The PDK used here is ASAP7 with modified .lib files: the timing, capacitance and power values were changed, while the .lef, .gds and wire RC files are unchanged. All results below are for the modified .lib, and differ from what the original PDK gives.

<file path="config.mk">
export PLATFORM = asap7
export DESIGN_NAME = load_store_unit
export DESIGN_NICKNAME = d
export VERILOG_FILES = /design/src/rtl/load_store_unit.sv
export SDC_FILE = /design/constraint.sdc
export NUM_CORES = 1
export LEC_CHECK = 0
export BUFFER_PORTS_ARGS = -buffer_cell BUFx3_ASAP7_75t_R
export CORE_AREA = 2 2 19.3 15.2
export CORNER = TC
export CTS_BUF_LIST = BUFx16f_ASAP7_75t_R
export DETAILED_ROUTE_END_ITERATION = 8
export DIE_AREA = 0 0 21.3 17.2
export PLACE_DENSITY = 0.78
export SLEW_MARGIN = 20
export SYNTH_ARGS = -nofsm -noshare
export SYNTH_HDL_FRONTEND = slang
export SYNTH_SLANG_ARGS = --single-unit
export TC_NLDM_LIB_FILES = /design/modified/asap7sc7p5t_AO_RVT_TT_nldm_211120.lib /design/modified/asap7sc7p5t_INVBUF_RVT_TT_nldm_220122.lib /design/modified/asap7sc7p5t_OA_RVT_TT_nldm_211120.lib /design/modified/asap7sc7p5t_SIMPLE_RVT_TT_nldm_211120.lib /design/modified/asap7sc7p5t_SEQ_RVT_TT_nldm_220123.lib
</file>
<file path="constraint.sdc">
# times in ps, capacitances in fF
create_clock -name clk -period 345 [get_ports clk]
set_clock_uncertainty 10 [all_clocks]
set_input_delay 17.25 -clock clk [delete_from_list [all_inputs] [get_ports clk]]
set_output_delay 17.25 -clock clk [all_outputs]
set_load 2 [all_outputs]
</file>
<file path="src/rtl/load_store_unit.sv">
// rtl/load_store_unit.sv - multi-cycle load/store initiator with sub-word read-modify-write stores
// Optional build macro LSU_MISALIGN_TRAP_EN: trap misaligned H/W accesses instead of forcing alignment.
module load_store_unit #(
  parameter int ADDRESS_WIDTH = 32
) (
  input  logic                     clk,
  input  logic                     rst_n,
  input  logic                     req_valid,
  output logic                     req_ready,
  input  logic                     req_write,
  input  logic [2:0]               req_funct3,
  input  logic [ADDRESS_WIDTH-1:0] req_addr,
  input  logic [31:0]              req_wdata,
  output logic                     resp_valid,
  output logic [31:0]              resp_rdata,
  output logic                     resp_err,
  output logic [ADDRESS_WIDTH-1:0] mem_address,
  output logic                     mem_write_enable,
  output logic [31:0]              mem_wdata,
  input  logic [31:0]              mem_rdata
);

  typedef enum logic [2:0] {IDLE, LOAD, RMW_READ, WRITE, RESP} state_t;

  state_t      state, state_next;
  logic [2:0]  funct3_q;
  logic [1:0]  addr_lo_q;
  logic [15:0] wdata_lo_q;
  logic [31:0] merge_q;
  logic        accept, illegal, misaligned, req_err;
  logic [7:0]  lane_b;
  logic [15:0] lane_h;
  logic [31:0] load_data, store_merge;

  assign accept = (state == IDLE) && req_valid;

  always_comb begin
    illegal = (req_funct3 == 3'b011) || (req_funct3[2:1] == 2'b11) ||
              (req_write && req_funct3[2]);
`ifdef LSU_MISALIGN_TRAP_EN
    misaligned = ((req_funct3[1:0] == 2'b01) && req_addr[0]) ||
                 ((req_funct3 == 3'b010) && (req_addr[1:0] != 2'b00));
`else
    misaligned = 1'b0;
`endif
    req_err = illegal || misaligned;
  end

  // Halfword lane uses only addr[1], which also forces H alignment when trapping is off.
  always_comb begin
    lane_b = mem_rdata[{addr_lo_q, 3'b000} +: 8];
    lane_h = mem_rdata[{addr_lo_q[1], 4'b0000} +: 16];
    case (funct3_q)
      3'b000:  load_data = {{24{lane_b[7]}}, lane_b};
      3'b001:  load_data = {{16{lane_h[15]}}, lane_h};
      3'b100:  load_data = {24'h000000, lane_b};
      3'b101:  load_data = {16'h0000, lane_h};
      default: load_data = mem_rdata;
    endcase
  end

  always_comb begin
    store_merge = mem_rdata;
    if (funct3_q[1:0] == 2'b00)
      store_merge[{addr_lo_q, 3'b000} +: 8] = wdata_lo_q[7:0];
    else
      store_merge[{addr_lo_q[1], 4'b0000} +: 16] = wdata_lo_q;
  end

  always_ff @(posedge clk or negedge rst_n) begin
    if (!rst_n) state <= IDLE;
    else        state <= state_next;
  end

  always_comb begin
    state_next = state;
    case (state)
      IDLE: begin
        if (req_valid) begin
          if (req_err)                    state_next = RESP;
          else if (!req_write)            state_next = LOAD;
          else if (req_funct3 == 3'b010)  state_next = WRITE;
          else                            state_next = RMW_READ;
        end
      end
      LOAD:     state_next = RESP;
      RMW_READ: state_next = WRITE;
      WRITE:    state_next = RESP;
      RESP:     state_next = IDLE;
      default:  state_next = IDLE;
    endcase
  end

  always_comb begin
    req_ready        = (state == IDLE);
    resp_valid       = (state == RESP);
    mem_write_enable = (state == WRITE);
  end

  assign mem_wdata = merge_q;

  // mem_address only moves for requests that will touch the RAM; errors leave it untouched.
  always_ff @(posedge clk or negedge rst_n) begin
    if (!rst_n) begin
      funct3_q    <= 3'b000;
      addr_lo_q   <= 2'b00;
      wdata_lo_q  <= 16'h0000;
      merge_q     <= 32'h0;
      resp_rdata  <= 32'h0;
      resp_err    <= 1'b0;
      mem_address <= '0;
    end else begin
      if (accept) begin
        funct3_q   <= req_funct3;
        addr_lo_q  <= req_addr[1:0];
        wdata_lo_q <= req_wdata[15:0];
        resp_rdata <= 32'h0;
        resp_err   <= req_err;
        if (!req_err)
          mem_address <= {req_addr[ADDRESS_WIDTH-1:2], 2'b00};
        if (req_write && (req_funct3 == 3'b010))
          merge_q <= req_wdata;
      end
      if (state == LOAD)
        resp_rdata <= load_data;
      if (state == RMW_READ)
        merge_q <= store_merge;
    end
  end

endmodule

</file>
<file path="asap7_excerpts/config.mk">
# Some lines of asap7/config.mk
# The design's config.mk overrides what is set with ?=.
export DONT_USE_CELLS          = *x1p*_ASAP7* *xp*_ASAP7*
export DONT_USE_CELLS          += SDF* ICG*
export IO_PLACER_H             ?= M4
export IO_PLACER_V             ?= M5
export PLACE_DENSITY ?= 0.60
export MIN_ROUTING_LAYER       ?= M2
export MIN_CLK_ROUTING_LAYER   ?= M4
export MAX_ROUTING_LAYER       ?= M7
</file>
<file path="asap7_excerpts/tech.lef">
# Some lines of asap7/lef/asap7_tech_1x_201209.lef
LAYER M2
  TYPE ROUTING ;
  DIRECTION HORIZONTAL ;
  WIDTH 0.018 ;
  PITCH 0.045 0.036 ;
END M2
LAYER M3
  TYPE ROUTING ;
  DIRECTION VERTICAL ;
  PITCH 0.036 ;
  WIDTH 0.018 ;
END M3
LAYER M4
  TYPE ROUTING ;
  DIRECTION HORIZONTAL ;
  PITCH 0.048 ;
  WIDTH 0.024 ;
END M4
LAYER M5
  TYPE ROUTING ;
  DIRECTION VERTICAL ;
  PITCH 0.048 ;
  WIDTH 0.024 ;
END M5
LAYER M6
  TYPE ROUTING ;
  DIRECTION HORIZONTAL ;
  PITCH 0.064 ;
  WIDTH 0.032 ;
END M6
LAYER M7
  TYPE ROUTING ;
  DIRECTION VERTICAL ;
  PITCH 0.064 ;
  WIDTH 0.032 ;
  TYPE ROUTING ;
  DIRECTION VERTICAL ;
END M7
# Some lines of asap7/lef/asap7sc7p5t_28_R_1x_220121a.lef
SITE asap7sc7p5t
  CLASS CORE ;
  SIZE 0.054 BY 0.270 ;
END asap7sc7p5t
</file>
<file path="asap7_excerpts/setRC.tcl">
# Some lines of asap7/setRC.tcl
# kohm/um and fF/um, for estimates until the routed wires are extracted.
set_layer_rc -layer M2 -resistance 4.62311E-02 -capacitance 1.84542E-01
set_layer_rc -layer M3 -resistance 3.63251E-02 -capacitance 1.53955E-01
set_layer_rc -layer M4 -resistance 2.03083E-02 -capacitance 1.89434E-01
set_layer_rc -layer M5 -resistance 1.93005E-02 -capacitance 1.71593E-01
set_layer_rc -layer M6 -resistance 1.18619E-02 -capacitance 1.76146E-01
set_layer_rc -layer M7 -resistance 1.25311E-02 -capacitance 1.47030E-01
set_wire_rc -signal -resistance 3.23151E-02 -capacitance 1.73323E-01
set_wire_rc -clock -resistance 5.13971E-02 -capacitance 1.44549E-01
</file>
<file path="asap7_excerpts/modified/cells.lib">
/* modified .lib: these are not the original PDK's values */
/* An excerpt, not the whole library; the values are the modified ones that the flow read. Cells:
   for some kinds of gate, the type with the most total area after synthesis (run 1). It also covers
   part of the worst setup path after layout (run 1). Delay tables are given for some arcs of that
   path, cut to the rows and columns near its slews and loads. Of an arc's conditions, only those
   that set its delay on the path are kept. The other tables are samples, cut to their first index
   points. Units and nominal conditions, the same in each file, are given once. Everything else is
   left out. */
/* /design/modified/asap7sc7p5t_AO_RVT_TT_nldm_211120.lib (modified) */
library (asap7sc7p5t_AO_RVT_TT_nldm_211120) {
  delay_model : table_lookup;
  capacitive_load_unit (1,ff);
  leakage_power_unit : "1pW";
  time_unit : "1ps";
  voltage_unit : "1V";
  nom_voltage : 0.7;
  lu_table_template (delay_template_7x7_x1) {
    variable_1 : input_net_transition;
    variable_2 : total_output_net_capacitance;
  }
  power_lut_template (power_template_7x7_x1) {
    variable_1 : input_transition_time;
    variable_2 : total_output_net_capacitance;
  }
  cell (AO21x1_ASAP7_75t_R) {
    area : 0.08748;
    leakage_power () {
      value : 149.24;
    }
    pin (Y) {
      direction : output;
      function : "(A1 * A2) + (B)";
      internal_power () {
        related_pin : "B";
        when : "(!A1 * !A2)";
        rise_power (power_template_7x7_x1) {
          index_1 ("5, 10, 20");
          index_2 ("0.72, 1.44, 2.88");
          values ( \
            "0.102083, 0.106177, 0.109529", \
            "0.0978811, 0.101744, 0.10522", \
            "0.0937644, 0.0970203, 0.101406" \
          );
        }
      }
    }
    pin (A1) {
      direction : input;
      capacitance : 0.417019;
      rise_capacitance : 0.417019;
      fall_capacitance : 0.410609;
    }
    pin (A2) {
      direction : input;
      capacitance : 0.427515;
      rise_capacitance : 0.427515;
      fall_capacitance : 0.427207;
    }
    pin (B) {
      direction : input;
      capacitance : 0.428053;
      rise_capacitance : 0.423382;
      fall_capacitance : 0.428053;
    }
  }
  cell (AO221x1_ASAP7_75t_R) {
    area : 0.1458;
    pin (Y) {
      direction : output;
      function : "(A1 * A2) + (B1 * B2) + (C)";
      timing () {
        related_pin : "C";
        timing_sense : positive_unate;
        timing_type : combinational;
        when : "(A1 * !A2 * B1 * !B2)";
        cell_fall (delay_template_7x7_x1) {
          index_1 ("5, 10");
          index_2 ("0.72, 1.44, 2.88");
          values ( \
            "22.8818, 25.6766, 30.3085", \
            "23.848, 26.6551, 31.2993" \
          );
        }
      }
    }
    pin (A1) {
      direction : input;
      capacitance : 0.353932;
      rise_capacitance : 0.348691;
      fall_capacitance : 0.353932;
    }
    pin (A2) {
      direction : input;
      capacitance : 0.328205;
      rise_capacitance : 0.326544;
      fall_capacitance : 0.328205;
    }
    pin (B1) {
      direction : input;
      capacitance : 0.388377;
      rise_capacitance : 0.388234;
      fall_capacitance : 0.388377;
    }
    pin (B2) {
      direction : input;
      capacitance : 0.363715;
      rise_capacitance : 0.363715;
      fall_capacitance : 0.359554;
    }
    pin (C) {
      direction : input;
      capacitance : 0.361243;
      rise_capacitance : 0.356439;
      fall_capacitance : 0.361243;
    }
  }
}
/* /design/modified/asap7sc7p5t_INVBUF_RVT_TT_nldm_220122.lib (modified) */
library (asap7sc7p5t_INVBUF_RVT_TT_nldm_211120) {
  lu_table_template (delay_template_7x7_x1) {
    variable_1 : input_net_transition;
    variable_2 : total_output_net_capacitance;
  }
  power_lut_template (power_template_7x7_x1) {
    variable_1 : input_transition_time;
    variable_2 : total_output_net_capacitance;
  }
  cell (BUFx2_ASAP7_75t_R) {
    area : 0.0729;
    leakage_power () {
      value : 252.388;
    }
    pin (Y) {
      direction : output;
      function : "A";
      internal_power () {
        related_pin : "A";
        rise_power (power_template_7x7_x1) {
          index_1 ("5, 10, 20");
          index_2 ("1.44, 2.88, 5.76");
          values ( \
            "0.15989, 0.167536, 0.17444", \
            "0.156536, 0.163547, 0.171367", \
            "0.149556, 0.154032, 0.159052" \
          );
        }
      }
    }
    pin (A) {
      direction : input;
      capacitance : 0.475508;
      rise_capacitance : 0.475508;
      fall_capacitance : 0.475465;
    }
  }
  cell (BUFx6f_ASAP7_75t_R) {
    area : 0.1458;
    pin (Y) {
      direction : output;
      function : "A";
      timing () {
        related_pin : "A";
        timing_sense : positive_unate;
        timing_type : combinational;
        cell_rise (delay_template_7x7_x1) {
          index_1 ("20, 40");
          index_2 ("11.52, 23.04");
          values ( \
            "32.9664, 42.8908", \
            "39.3478, 49.3218" \
          );
        }
      }
    }
    pin (A) {
      direction : input;
      capacitance : 1.07055;
      rise_capacitance : 1.0695;
      fall_capacitance : 1.07055;
    }
  }
  cell (INVx1_ASAP7_75t_R) {
    area : 0.04374;
    leakage_power () {
      value : 99.7597;
    }
    pin (Y) {
      direction : output;
      function : "!A";
      timing () {
        related_pin : "A";
        timing_sense : negative_unate;
        timing_type : combinational;
        cell_fall (delay_template_7x7_x1) {
          index_1 ("5, 10");
          index_2 ("0.72, 1.44");
          values ( \
            "5.52477, 7.72452", \
            "7.09598, 9.34683" \
          );
        }
      }
    }
    pin (A) {
      direction : input;
      capacitance : 0.508341;
      rise_capacitance : 0.508341;
      fall_capacitance : 0.508111;
    }
  }
}
/* /design/modified/asap7sc7p5t_OA_RVT_TT_nldm_211120.lib (modified) */
library (asap7sc7p5t_OA_RVT_TT_nldm_211120) {
  lu_table_template (delay_template_7x7_x1) {
    variable_1 : input_net_transition;
    variable_2 : total_output_net_capacitance;
  }
  cell (OA211x2_ASAP7_75t_R) {
    area : 0.11664;
    leakage_power () {
      value : 240.838;
    }
    pin (Y) {
      direction : output;
      function : "(A1 * B * C) + (A2 * B * C)";
      timing () {
        related_pin : "A1";
        timing_sense : positive_unate;
        timing_type : combinational;
        cell_rise (delay_template_7x7_x1) {
          index_1 ("5, 10");
          index_2 ("1.44, 2.88, 5.76");
          values ( \
            "26.3097, 30.4967, 37.4875", \
            "27.7188, 31.9112, 38.8936" \
          );
        }
      }
    }
    pin (A1) {
      direction : input;
      capacitance : 0.42464;
      rise_capacitance : 0.420317;
      fall_capacitance : 0.42464;
    }
    pin (A2) {
      direction : input;
      capacitance : 0.44971;
      rise_capacitance : 0.449486;
      fall_capacitance : 0.44971;
    }
    pin (B) {
      direction : input;
      capacitance : 0.342616;
      rise_capacitance : 0.342616;
      fall_capacitance : 0.337168;
    }
    pin (C) {
      direction : input;
      capacitance : 0.351875;
      rise_capacitance : 0.351875;
      fall_capacitance : 0.344395;
    }
  }
}
/* /design/modified/asap7sc7p5t_SIMPLE_RVT_TT_nldm_211120.lib (modified) */
library (asap7sc7p5t_SIMPLE_RVT_TT_nldm_211120) {
  lu_table_template (delay_template_7x7_x1) {
    variable_1 : input_net_transition;
    variable_2 : total_output_net_capacitance;
  }
  cell (AND2x2_ASAP7_75t_R) {
    area : 0.08748;
    leakage_power () {
      value : 176.747;
    }
    pin (Y) {
      direction : output;
      function : "(A * B)";
    }
    pin (A) {
      direction : input;
      capacitance : 0.449493;
      rise_capacitance : 0.449493;
      fall_capacitance : 0.437196;
    }
    pin (B) {
      direction : input;
      capacitance : 0.489479;
      rise_capacitance : 0.489203;
      fall_capacitance : 0.489479;
    }
  }
  cell (AND4x2_ASAP7_75t_R) {
    area : 0.11664;
    pin (Y) {
      direction : output;
      function : "(A * B * C * D)";
      timing () {
        related_pin : "B";
        timing_sense : positive_unate;
        timing_type : combinational;
        cell_rise (delay_template_7x7_x1) {
          index_1 ("10, 20, 40");
          index_2 ("2.88, 5.76, 11.52");
          values ( \
            "54.1104, 64.5039, 82.1081", \
            "57.1055, 67.4654, 85.0659", \
            "63.5391, 73.8104, 91.3973" \
          );
        }
      }
    }
    pin (A) {
      direction : input;
      capacitance : 0.552515;
      rise_capacitance : 0.551615;
      fall_capacitance : 0.552515;
    }
    pin (B) {
      direction : input;
      capacitance : 0.512574;
      rise_capacitance : 0.512574;
      fall_capacitance : 0.502406;
    }
    pin (C) {
      direction : input;
      capacitance : 0.510275;
      rise_capacitance : 0.510275;
      fall_capacitance : 0.498884;
    }
    pin (D) {
      direction : input;
      capacitance : 0.526209;
      rise_capacitance : 0.526209;
      fall_capacitance : 0.514409;
    }
  }
  cell (NAND2x1_ASAP7_75t_R) {
    area : 0.08748;
    leakage_power () {
      value : 128.642;
    }
    pin (Y) {
      direction : output;
      function : "(!A) + (!B)";
      timing () {
        related_pin : "A";
        timing_sense : negative_unate;
        timing_type : combinational;
        cell_rise (delay_template_7x7_x1) {
          index_1 ("5, 10");
          index_2 ("0.72, 1.44, 2.88");
          values ( \
            "12.5563, 16.143, 23.1386", \
            "14.6319, 18.3363, 25.3086" \
          );
        }
      }
    }
    pin (A) {
      direction : input;
      capacitance : 0.881263;
      rise_capacitance : 0.881263;
      fall_capacitance : 0.849034;
    }
    pin (B) {
      direction : input;
      capacitance : 0.881395;
      rise_capacitance : 0.88007;
      fall_capacitance : 0.881395;
    }
  }
  cell (NOR2x1_ASAP7_75t_R) {
    area : 0.08748;
    leakage_power () {
      value : 182.179;
    }
    pin (Y) {
      direction : output;
      function : "(!A * !B)";
      timing () {
        related_pin : "A";
        timing_sense : negative_unate;
        timing_type : combinational;
        cell_rise (delay_template_7x7_x1) {
          index_1 ("5, 10");
          index_2 ("0.72, 1.44, 2.88");
          values ( \
            "7.12204, 9.27502, 13.5164", \
            "8.27587, 10.4459, 14.7093" \
          );
        }
      }
    }
    pin (A) {
      direction : input;
      capacitance : 0.811102;
      rise_capacitance : 0.780632;
      fall_capacitance : 0.811102;
    }
    pin (B) {
      direction : input;
      capacitance : 0.823916;
      rise_capacitance : 0.823916;
      fall_capacitance : 0.821915;
    }
  }
  cell (OR3x1_ASAP7_75t_R) {
    area : 0.08748;
    leakage_power () {
      value : 233.136;
    }
    pin (Y) {
      direction : output;
      function : "(A) + (B) + (C)";
      timing () {
        related_pin : "C";
        timing_sense : positive_unate;
        timing_type : combinational;
        cell_rise (delay_template_7x7_x1) {
          index_1 ("40, 80");
          index_2 ("0.72, 1.44");
          values ( \
            "21.2805, 24.1083", \
            "26.712, 29.5767" \
          );
        }
      }
    }
    pin (A) {
      direction : input;
      capacitance : 0.467292;
      rise_capacitance : 0.467292;
      fall_capacitance : 0.465635;
    }
    pin (B) {
      direction : input;
      capacitance : 0.436919;
      rise_capacitance : 0.427977;
      fall_capacitance : 0.436919;
    }
    pin (C) {
      direction : input;
      capacitance : 0.437145;
      rise_capacitance : 0.427369;
      fall_capacitance : 0.437145;
    }
  }
  cell (TIEHIx1_ASAP7_75t_R) {
    area : 0.04374;
    leakage_power () {
      value : 1.2451;
    }
    pin (H) {
      direction : output;
      function : "1";
    }
  }
}
/* /design/modified/asap7sc7p5t_SEQ_RVT_TT_nldm_220123.lib (modified) */
library (asap7sc7p5t_SEQ_RVT_TT_nldm_220123) {
  lu_table_template (delay_template_7x7) {
    variable_1 : input_net_transition;
    variable_2 : total_output_net_capacitance;
  }
  power_lut_template (passive_power_template_7x1) {
    variable_1 : input_transition_time;
  }
  cell (DFFASRHQNx1_ASAP7_75t_R) {
    area : 0.37908;
    leakage_power () {
      value : 516.513;
    }
    pin (QN) {
      direction : output;
      function : "IQN";
      timing () {
        related_pin : "CLK";
        timing_sense : non_unate;
        timing_type : rising_edge;
        cell_rise (delay_template_7x7) {
          index_1 ("10, 20, 40");
          index_2 ("0.72, 1.44");
          values ( \
            "66.2634, 72.7445", \
            "70.4576, 76.9604", \
            "77.4315, 83.9144" \
          );
        }
      }
    }
    pin (CLK) {
      direction : input;
      capacitance : 0.393464;
      rise_capacitance : 0.393464;
      fall_capacitance : 0.391932;
      internal_power () {
        when : "(!D * !RESETN * !SETN * !QN)";
        rise_power (passive_power_template_7x1) {
          index_1 ("5, 10, 20");
          values ( \
            "0.355129, 0.351264, 0.344773" \
          );
        }
      }
    }
    pin (D) {
      direction : input;
      capacitance : 0.477427;
      rise_capacitance : 0.477427;
      fall_capacitance : 0.474942;
    }
    pin (RESETN) {
      direction : input;
      capacitance : 0.628821;
      rise_capacitance : 0.628821;
      fall_capacitance : 0.626725;
    }
    pin (SETN) {
      direction : input;
      capacitance : 0.917532;
      rise_capacitance : 0.915654;
      fall_capacitance : 0.917532;
    }
    ff (IQN,IQNN) {
      clear : "!SETN";
      clocked_on : "CLK";
      next_state : "!D";
      preset : "!RESETN";
    }
  }
}
</file>
Results with the modified .lib:
# ---- Cells and area after synthesis (run 1), for the excerpt's cell types
# lib_cell n area_um2
set synth_cells_by_type {}
lappend synth_cells_by_type {DFFASRHQNx1 119 45.111}
lappend synth_cells_by_type {BUFx2 131 9.550}
lappend synth_cells_by_type {AO21x1 102 8.923}
lappend synth_cells_by_type {OA211x2 53 6.182}
lappend synth_cells_by_type {NOR2x1 69 6.036}
lappend synth_cells_by_type {INVx1 127 5.555}
lappend synth_cells_by_type {OR3x1 54 4.724}
lappend synth_cells_by_type {NAND2x1 41 3.587}
lappend synth_cells_by_type {AND2x2 23 2.012}
lappend synth_cells_by_type {AO221x1 11 1.604}
lappend synth_cells_by_type {BUFx6f 5 0.729}
lappend synth_cells_by_type {TIEHIx1 1 0.044}
lappend synth_cells_by_type {{other types (16)} 145 15.936}
lappend synth_cells_by_type {total 881 109.992}

# ---- Cell delays on the worst setup path of the routed design (run 1)
# Extracted parasitics: loads include the wires, and delays are computed at the effective capacitance, not at the whole load.
dict set report layout_launch {
  kind {register to register}
  launch_clk_at_ps 71.6
}
# lib_cell pins edge_in_out input_wire_delay_ps in_slew_ps output_load_fF arc_delay_ps out_arrival_ps
set layout_path_arcs {}
lappend layout_path_arcs {DFFASRHQNx1 {CLK to QN} {rise to rise} 0.0 12.3 1.24 71.9 143.4}
lappend layout_path_arcs {AND4x2 {B to Y} {rise to rise} 0.1 30.1 3.36 61.9 205.4}
lappend layout_path_arcs {AND5x2 {A to Y} {rise to rise} 0.3 34.8 4.01 59.4 265.2}
lappend layout_path_arcs {BUFx6f {A to Y} {rise to rise} 0.9 38.0 17.28 40.6 306.7}
lappend layout_path_arcs {OR3x1 {C to Y} {rise to rise} 7.1 46.4 0.72 22.1 335.9}
lappend layout_path_arcs {INVx1 {A to Y} {rise to fall} 0.1 10.0 0.62 6.7 342.8}
lappend layout_path_arcs {AO221x1 {C to Y} {fall to fall} 0.1 6.5 0.80 23.4 366.3}
lappend layout_path_arcs {BUFx2 {A to Y} {fall to fall} 0.1 10.7 0.77 23.7 390.1}
dict set report layout_capture {
  t_arrival_ps 390.2
  t_required_ps 395.6
  slack_ps 5.4
}

Results with the modified .lib:
==> results of run 1 <==
registers in the layout (all words and copies together), names as in the netlist:
signal and count:
addr_lo_q 2, funct3_q 3, mem_address 30, mem_wdata 32, resp_err 1, resp_rdata 32, state 3, wdata_lo_q 16
through the flow:
step / total power [mW] / TNS [ps]
2_1_floorplan: 2.189 / -5.301
3_3_place_gp: 2.370 / 0
3_5_place_dp: 2.385 / 0
4_1_cts: 2.994 / 0
5_1_grt: 3.112 / -0.2377
6_report: 3.016 / 0
power by group through the flow:
stage / clock network, mW / registers (mW) / logic (mW)
final: 0.518 / 1.01 / 1.49
after global routing: 0.536 / 1.02 / 1.56
after floorplan: 0 / 0.987 / 1.20
after global placement: 0 / 1.01 / 1.36
after CTS: 0.519 / 1.00 / 1.47
after detailed placement: 0 / 1.01 / 1.38
worst max-delay path, cell delays in order, from the launching register on:
cell and delay (ps):
DFFASRHQNx1 72, AND4x2 62, AND5x2 59, BUFx6f 41, OR3x1 22, INVx1 7
AO221x1 23, BUFx2 24
cells in the mapped netlist (23+ instances only):
library cell and count:
DFFASRHQNx1 119, OA211x2 53, OAI21x1 24, AO32x1 29, OA21x2 26, BUFx2 131, INVx1 127, AND2x2 23
OR3x1 54, AO21x1 102, NOR2x1 69, NAND2x1 41
cells by family after synthesis:
kind of cell	count (synthesis)	synth area share
compound gates	265	0.2570
simple gates	210	0.1706
other cells	2	0.0007953
buf+inv	285	0.1615
flops	119	0.4101
worst max-delay path by stage:
stage | startpoint | to | slack (ps)
finish | state[0] | mem_wdata[11] | 5
floorplan | state[2] | mem_wdata[7] | -3
global placement | state[2] | mem_wdata[31] | 9
global route | state[2] | mem_wdata[6] | -0.2
detailed placement | state[0] | mem_wdata[31] | 7
CTS | state[0] | mem_wdata[6] | 3
metal layers:
layer  GRT usage  wire length [um]  vias up
M7             0                 0        -
M6             0                 0        0
M5       0.03630               183        0
M4       0.04314               531      166
M3        0.1980              1515      955
M2        0.2340              1063     5225
M1             -                 -     3674
repair_timing:
item,in CTS,in global routing
hold buffers,241,18
resized for setup,0,3
hold endpoints to repair,158,18
endpoints found under the setup margin,0,36
final cells by class:
type	count	area, um^2	area share
multi-input cells	475	47.06	0.3099
flip-flops and latches	119	45.11	0.2970
repair buffers	489	39.51	0.2602
inverters	127	5.555	0.03658
clock buffers	17	5.453	0.03591
tie cells	121	5.293	0.03485
well taps	96	2.799	0.01843
clock inverters	15	1.079	0.007104
==> results.tsv, run 1 <==
stage	metric	value	unit
timing	slew_violations	0	
timing	tightest_slew	206.3	ps
die	dieArea	366.4	um^2
yosys	synth_ff_type	DFFASRHQNx1	
setup_path	worstPathArrival	390	ps
yosys	synth_largest_area_cell	DFFASRHQNx1	
clocking	clock_latency	72	ps
timing	max-slew-margin-rel	0.3553	
placement	numPortBuffers	200	
drt	via_per_inst	6.868	
final_layout	fin_area	151.9	um^2
power	seqPwrFrac	0.334	
setup_path	required	396	ps
min_path	hold_class	in -> reg	
yosys	syn_area	110.0	um^2
global_route	grt_first_pass_wirelength	4903	um
yosys	yosys_warnings	1	
clocking	cts_made_buffers	17	
die	io_pins	203	
placement	gp_congestion	0.5805	
final_layout	final_common_cell	BUFx2	
yosys	synth_area_per_cell	0.1248	um^2
placement	detailed_place_hpwl	2271	um
die	core	223.2	um^2
power	p_switching	0.9896	mW
yosys	synth_top_area_frac	0.4101	
setup_path	worstSetupPathType	reg -> reg	
yosys	synth_cell_types	28	
power	powerDensity	19860	nW/um^2
power	p_leak	206.8	nW
setup_path	r2r-start	state[0]	
final_layout	stdcell_count	1459	
clocking	cts.sinks	119	
final_layout	layout.nets	1453	
min_path	hp-start	req_wdata[24]	
timing	max_freq	2945	MHz
final_layout	drive_gt1_frac	0.4666	
clocking	cts_tree	done	
yosys	synthArstFlopShare	1.000	
timing	setup_ws	5.443	ps
placement	postPlaceCellArea	126.4	um^2
final_layout	antennaDiodeCount	0	
placement	place_inst	1168	
final_layout	final_util	0.6803	
timing	period_minus_slack	339.6	ps
drt	dr.first_iter.drc_count	396	
die	rows	48	
setup_path	r2r_end	mem_wdata[11]	
yosys	ys_seq_area_frac	0.4101	
final_layout	area_growth	38.07	%
clocking	h-tree-depth	4	
drt	postRouteAntennaNets	0	
global_route	grt_start_max_net_pins	49	
setup_path	path_max_fanout	25	
drt	firstDrtPassIters	4	
timing	timing.final.crit_share	0.9842	
die	initial_core_util	0.4927	
setup_path	reg2reg_depth	7	
clocking	cts_setup_buffers	0	
clocking	cts_max_path_buffers	2	
power	clock_power_share	0.172	
drt	postRouteWirelength	3293	um
clocking	clk_pin_slew	13	ps
global_route	overflow	0	
drt	drc_errors	0	
yosys	yosys-top-cells-area	DFFASRHQNx1 41%, BUFx2 8.7%, AO21x1 8.1%, OA211x2 5.6%, NOR2x1 5.5%	
power	switching_share	0.3281	
clocking	root_buffer	BUFx16f	
timing	hold_viol	0	
timing	whs	2.634	ps
global_route	track_usage	0.1042	
setup_path	reg2reg_slack	5	ps
min_path	holdPathStages	5	
power	p_comb_frac	0.494	
setup_path	end_kind	register	
yosys	synth_seq_cells	119	
power	internal-power	2.027	mW
placement	pre_cts_slack	7.059	ps
yosys	syn_inst	881	
final_layout	final_cell_mix	259 x BUFx2, 220 x BUFx3, 129 x INVx1	
die	die_width	21.30	um
setup_path	start_kind	register	
drt	vias	10020	
power	ir_drop	8.091	mV
outcome	status	completed	
die	die_h	17.20	um
min_path	hold_end	mem_wdata[24]	
timing	setup_viol	0	
final_layout	nFillCells	1102	
timing	rsz0062_at_grt	true	
flow_run	maxCapViolCount	0	
drt	routedWlPerCell	2.257	um
global_route	first_global_vias	9088	
Power figures use the tool's default switching activity.
==> run 2: changes to the inputs <==
- ABC_AREA: unset -> 1
- CORE_AREA: 2 2 19.3 15.2 -> 2 2 20.5 16.1
- DIE_AREA: 0 0 21.3 17.2 -> 0 0 22.5 18.1
- PLACE_DENSITY: 0.78 -> 0.79
- SLEW_MARGIN: 20 -> 10
Results with the modified .lib:
==> results.tsv, run 2 <==
stage	metric	value	unit
outcome	status	completed	
power	power	3.553	mW
yosys	synth_seq_cells	119	
yosys	synth_top_area_frac	0.3446	
timing	period_minus_slack	337.7	ps
drt	m4_wirelength	497	um
yosys	syn_area	130.9	um^2
setup_path	start_kind	register	
drt	dr.first_iter.drc_count	245	
setup_path	worstSetupPathType	reg -> reg	
min_path	hp-start	mem_rdata[24]	
global_route	track_usage	0.1076	
die	dieArea	407.3	um^2
die	core	253.6	um^2
final_layout	layout.nets	1702	
flow_run	maxCapViolCount	0	
drt	postRouteWirelength	3633	um
yosys	yosys-top-cells-area	DFFASRHQNx1 34%, NOR2x1 16%, AOI21x1 12%, INVx1 7.2%, OAI21x1 5.0%	
clocking	clk_pin_slew	14	ps
clocking	h-tree-depth	4	
yosys	synth_area_per_cell	0.1233	um^2
drt	via_per_inst	6.489	
yosys	ys_seq_area_frac	0.3446	
setup_path	slowest_stage	DFFASRHQNx1	
drt	route.m3.wl	1765	um
yosys	yosys_warnings	1	
power	powerDensity	20130	nW/um^2
clocking	clock_latency	74	ps
timing	slew_violations	0	
placement	pre_cts_slack	26.40	ps
clocking	root_buffer	BUFx16f	
clocking	cts.sinks	119	
final_layout	nFillCells	1184	
placement	postPlaceCellArea	148.7	um^2
clocking	cts_max_path_buffers	2	
clocking	cts_tree	done	
final_layout	final_common_cell	BUFx2	
drt	routedWlPerCell	2.120	um
placement	place_inst	1397	
yosys	synthArstFlopShare	1.000	
die	rows	51	
setup_path	cp-startpoint	addr_lo_q[1]	
timing	setup_ws	7.337	ps
final_layout	stdcell_count	1714	
final_layout	ff_latch_area	45.11	um^2
timing	hold_viol	0	
timing	setup_viol	0	
yosys	synth_largest_area_cell	DFFASRHQNx1	
setup_path	worstPathArrival	376	ps
drt	firstDrtPassIters	4	
die	die_width	22.50	um
timing	tightest_slew	240.8	ps
die	io_pins	203	
setup_path	reg2reg_slack	7	ps
yosys	ys_top_cells_by_count	237 x NOR2x1, 214 x INVx1, 135 x AOI21x1	
yosys	synth_ff_type	DFFASRHQNx1	
drt	postRouteAntennaNets	0	
global_route	overflow	0	
setup_path	required	384	ps
placement	detailed_place_hpwl	2605	um
timing	max_freq	2962	MHz
power	ir_drop	8.237	mV
drt	vias	11120	
drt	drc_errors	0	
final_layout	fin_area	176.5	um^2
placement	numPortBuffers	200	
placement	gp_congestion	0.6281	
power	p_leak	229.3	nW
global_route	grt_start_max_net_pins	49	
final_layout	area_growth	34.82	%
yosys	yosysMostFrequentCell	NOR2x1	
setup_path	path_max_fanout	40	
setup_path	critPathMaxStageDelay	89	ps
timing	max-slew-margin-rel	0.2474	
final_layout	drive_gt1_frac	0.3685	
final_layout	final_cell_mix	283 x BUFx2, 237 x NOR2x1, 214 x INVx1, 214 x BUFx3, 135 x AOI21x1	
die	die_h	18.10	um
yosys	syn_inst	1062	
setup_path	end_kind	register	
final_layout	antennaDiodeCount	0	
global_route	first_global_vias	10410	
setup_path	r2r-start	addr_lo_q[1]	
timing	timing.final.crit_share	0.9787	
clocking	cts_made_buffers	17	
yosys	synth_cell_types	30	
global_route	grt_first_pass_wirelength	5574	um
die	initial_core_util	0.5162	
min_path	hold_class	in -> reg	
drt	wl_m2	1210	um
final_layout	multi_input_area	63.92	um^2
setup_path	path_cells	BUFx10 > NOR2x1 > INVx1 > AOI221x1 > INVx1 > AOI21x1 > BUFx2 > AOI21x1 > BUFx2	
run 2: cell type report:
class,instances,share of cell area
Inverter,226,0.05816
Tap cell,102,0.01685
Timing Repair Buffer,515,0.2379
Tie cell,121,0.02999
Clock buffer,17,0.03090
Clock inverter,15,0.008344
Sequential cell,119,0.2556
Multi-Input combinational cell,599,0.3622
run 2: per-layer routing:
layer	part of all wire	track usage	vias to the layer above
M1	-	-	4194
M2	0.33	0.2323	5941
M3	0.49	0.2183	835
M4	0.14	0.04319	152
M5	0.044	0.03123	0
M6	0	0	0
M7	0	0	-
run 2: worst paths after layout:
check,cells past startpoint,endpoint
setup / recovery,9,mem_wdata[28]
hold / removal,7,mem_wdata[24]
setup reg to reg,9,mem_wdata[28]
hold reg to reg,1,resp_err
max in group asynchronous,4,resp_rdata[22]
min in group asynchronous,4,mem_address[12]
run 2: kinds of logic after synthesis:
logic type             count (synthesis)  share of synthesized area
flip-flops                           119                     0.3446
other                                  2                  0.0006683
AND/OR/NAND/NOR                      281                     0.2045
buffers and inverters                342                     0.1664
AO/OA/AOI/OAI                        318                     0.2838
run 2: stage by stage:
stage	utilization	hold slack, ps	TNS [ps]
global route	0.6960	3.773	-0.1068
floorplan	-	-19.20	0
CTS	0.6951	0.3122	0
finish	0.6960	4.656	0
detailed placement	0.5864	26.95	0
global placement	0.5864	26.69	0
run 2: what timing repair did:
action / CTS / global route
setup endpoints to repair: 0 / 6
setup buffers: 0 / 2
resized for setup: 0 / 2
hold buffers: 283 / 0
hold endpoints to repair: 167 / 0
run 2: critical path: cells and delay by family (launching register included):
| kind | cells | cell delay [ps] |
|---|---|---|
| compound gates | 3 | 35 |
| simple gates | 1 | 17 |
| flops | 1 | 89 |
| buf+inv | 5 | 145 |
run 2: report_power, final:
group | total (mW) | switching (mW) | internal (mW)
combinational | 2.00 | 1.08 | 0.921
sequential | 1.02 | 0.142 | 0.878
clock | 0.535 | 0.196 | 0.339
total | 3.55 | 1.42 | 2.14
==> run 3: changes to the inputs <==
- CORE_AREA: 2 2 20.5 16.1 -> 2 2 19.6 15.5
- DIE_AREA: 0 0 22.5 18.1 -> 0 0 21.6 17.5
- PLACE_DENSITY: 0.79 -> 0.82
- clock period: 345 -> 356 ps (I/O delays scaled with it)
Results with the modified .lib:
==> results.tsv, run 3 (synthesized netlist as in run 2, its figures left out) <==
stage	metric	value	unit
setup_path	end_kind	register	
final_layout	area_growth	34.84	%
drt	via_per_inst	6.576	
setup_path	path_buf_inv	3	
die	dieArea	378.0	um^2
clocking	h-tree-depth	4	
setup_path	cp_common_cell	AOI21x1	
power	powerDensity	19570	nW/um^2
global_route	first_global_vias	10370	
placement	pre_cts_slack	25.49	ps
drt	drc_errors	0	
timing	hold_viol	0	
final_layout	multi_input_area	63.92	um^2
clocking	clk_pin_slew	15	ps
drt	postRouteAntennaNets	0	
final_layout	drive_gt1_frac	0.3673	
global_route	track_usage	0.1139	
drt	routedWlPerCell	2.095	um
global_route	grt_first_pass_wirelength	5481	um
timing	setup_ws	6.877	ps
flow_run	maxCapViolCount	0	
final_layout	antennaDiodeCount	0	
setup_path	start_kind	register	
power	p_leak	228.5	nW
drt	firstDrtPassIters	4	
final_layout	layout.nets	1699	
setup_path	required	393	ps
clocking	cts_made_buffers	17	
outcome	status	completed	
final_layout	stdcell_count	1707	
global_route	grt_start_max_net_pins	47	
timing	whs	0.8712	ps
power	power	3.455	mW
power	ir_drop	7.430	mV
setup_path	path_max_fanout	32	
clocking	root_buffer	BUFx16f	
timing	max_freq	2864	MHz
final_layout	final_common_cell	BUFx2	
timing	slew_violations	0	
min_path	hold_class	in -> reg	
timing	fin_tns_setup	0	ps
die	die_width	21.60	um
timing	rsz0062_at_grt	false	
drt	vias	11230	
clocking	clock_latency	79	ps
timing	timing.final.crit_share	0.9807	
die	initial_core_util	0.5655	
final_layout	ff_latch_area	45.11	um^2
final_layout	nFillCells	1057	
die	rows	49	
clocking	cts_resized	0	
setup_path	slowest_stage	DFFASRHQNx1	
placement	gp_congestion	0.5896	
die	io_pins	203	
timing	tightest_slew	234.8	ps
die	core	231.5	um^2
clocking	cts.sinks	119	
timing	max-slew-margin-rel	0.2662	
clocking	cts_max_path_buffers	2	
placement	place_inst	1394	
setup_path	critPathMaxStageDelay	93	ps
setup_path	crit_family	buffers and inverters	
placement	detailed_place_hpwl	2529	um
setup_path	worstSetupPathType	reg -> reg	
setup_path	worstPathArrival	387	ps
final_layout	final_cell_mix	278 x BUFx2, 237 x NOR2x1, 220 x BUFx3	
timing	period_minus_slack	349.1	ps
placement	numPortBuffers	200	
die	die_h	17.50	um
clocking	cts_tree	done	
global_route	overflow	0	
setup_path	path_cells	INVx5 > BUFx3 > NOR2x1 > AO21x1 > AOI21x1 > AOI21x1 > BUFx2 > AOI21x1	
timing	setup_viol	0	
drt	postRouteWirelength	3576	um
drt	dr.first_iter.drc_count	267	
## run 3: cell types whose count changed in the layout (fill, tap and decap cells not counted), sizes merged
cell | before | now
BUF | 532 | 529
INV | 240 | 238
CKINVDC | 1 | 3
## run 3: layout make-up
cell class                 count  share of cell area
tap                           98             0.01619
clock inverter                15             0.01189
clock buffer                  17             0.03089
tie                          121             0.02999
multi-input combinational    599              0.3621
timing repair buffer         512              0.2352
inverter                     226             0.05815
sequential                   119              0.2556
## run 3: final timing paths
kind / start / to / depth (start not counted) / slack, ps
max: addr_lo_q[1] / mem_wdata[27] / 8 / 7
min: req_wdata[11] / mem_wdata[11] / 6 / 0.9
max reg2reg: addr_lo_q[1] / mem_wdata[27] / 8 / 7
min reg2reg: resp_err / resp_err / 1 / 55
max in group asynchronous: rst_n / resp_rdata[12] / 4 / 223
min in group asynchronous: rst_n / addr_lo_q[0] / 4 / 8
## run 3: power breakdown
part	internal [mW]	switching, mW
logic	0.884	1.04
registers	0.850	0.141
clock network	0.337	0.203
total	2.07	1.38
## run 3: worst register-to-register path, delay by kind of cell (launching register included)
kind	cells	stage delay, ps
buffers and inverters	3	141
DFF	1	93
AOI/OAI and AO/OA	4	47
and+or+nand+nor	1	29
## run 3: repair_timing
| item | CTS | global route |
|---|---|---|
| endpoints found under the hold margin | 165 | 0 |
| setup buffers | 0 | 3 |
| hold buffers | 278 | 0 |
| setup endpoints to repair | 0 | 8 |
## run 3: per-layer routing
metal  vias up  wire length (um)  GRT usage
M1        4188                 -          -
M2        5938              1166     0.2477
M3         938              1731     0.2315
M4         160               537    0.04819
M5           2               139    0.02801
M6           0                 0          0
M7           -                 0          0
## run 3: through the flow
| step | cell area, um^2 | utilization |
|---|---|---|
| 2_1_floorplan | 136.1 | - |
| 3_3_place_gp | 148.4 | 0.6412 |
| 3_5_place_dp | 148.4 | 0.6412 |
| 4_1_cts | 176.2 | 0.7614 |
| 5_1_grt | 176.5 | 0.7625 |
| 6_report | 176.5 | 0.7625 |
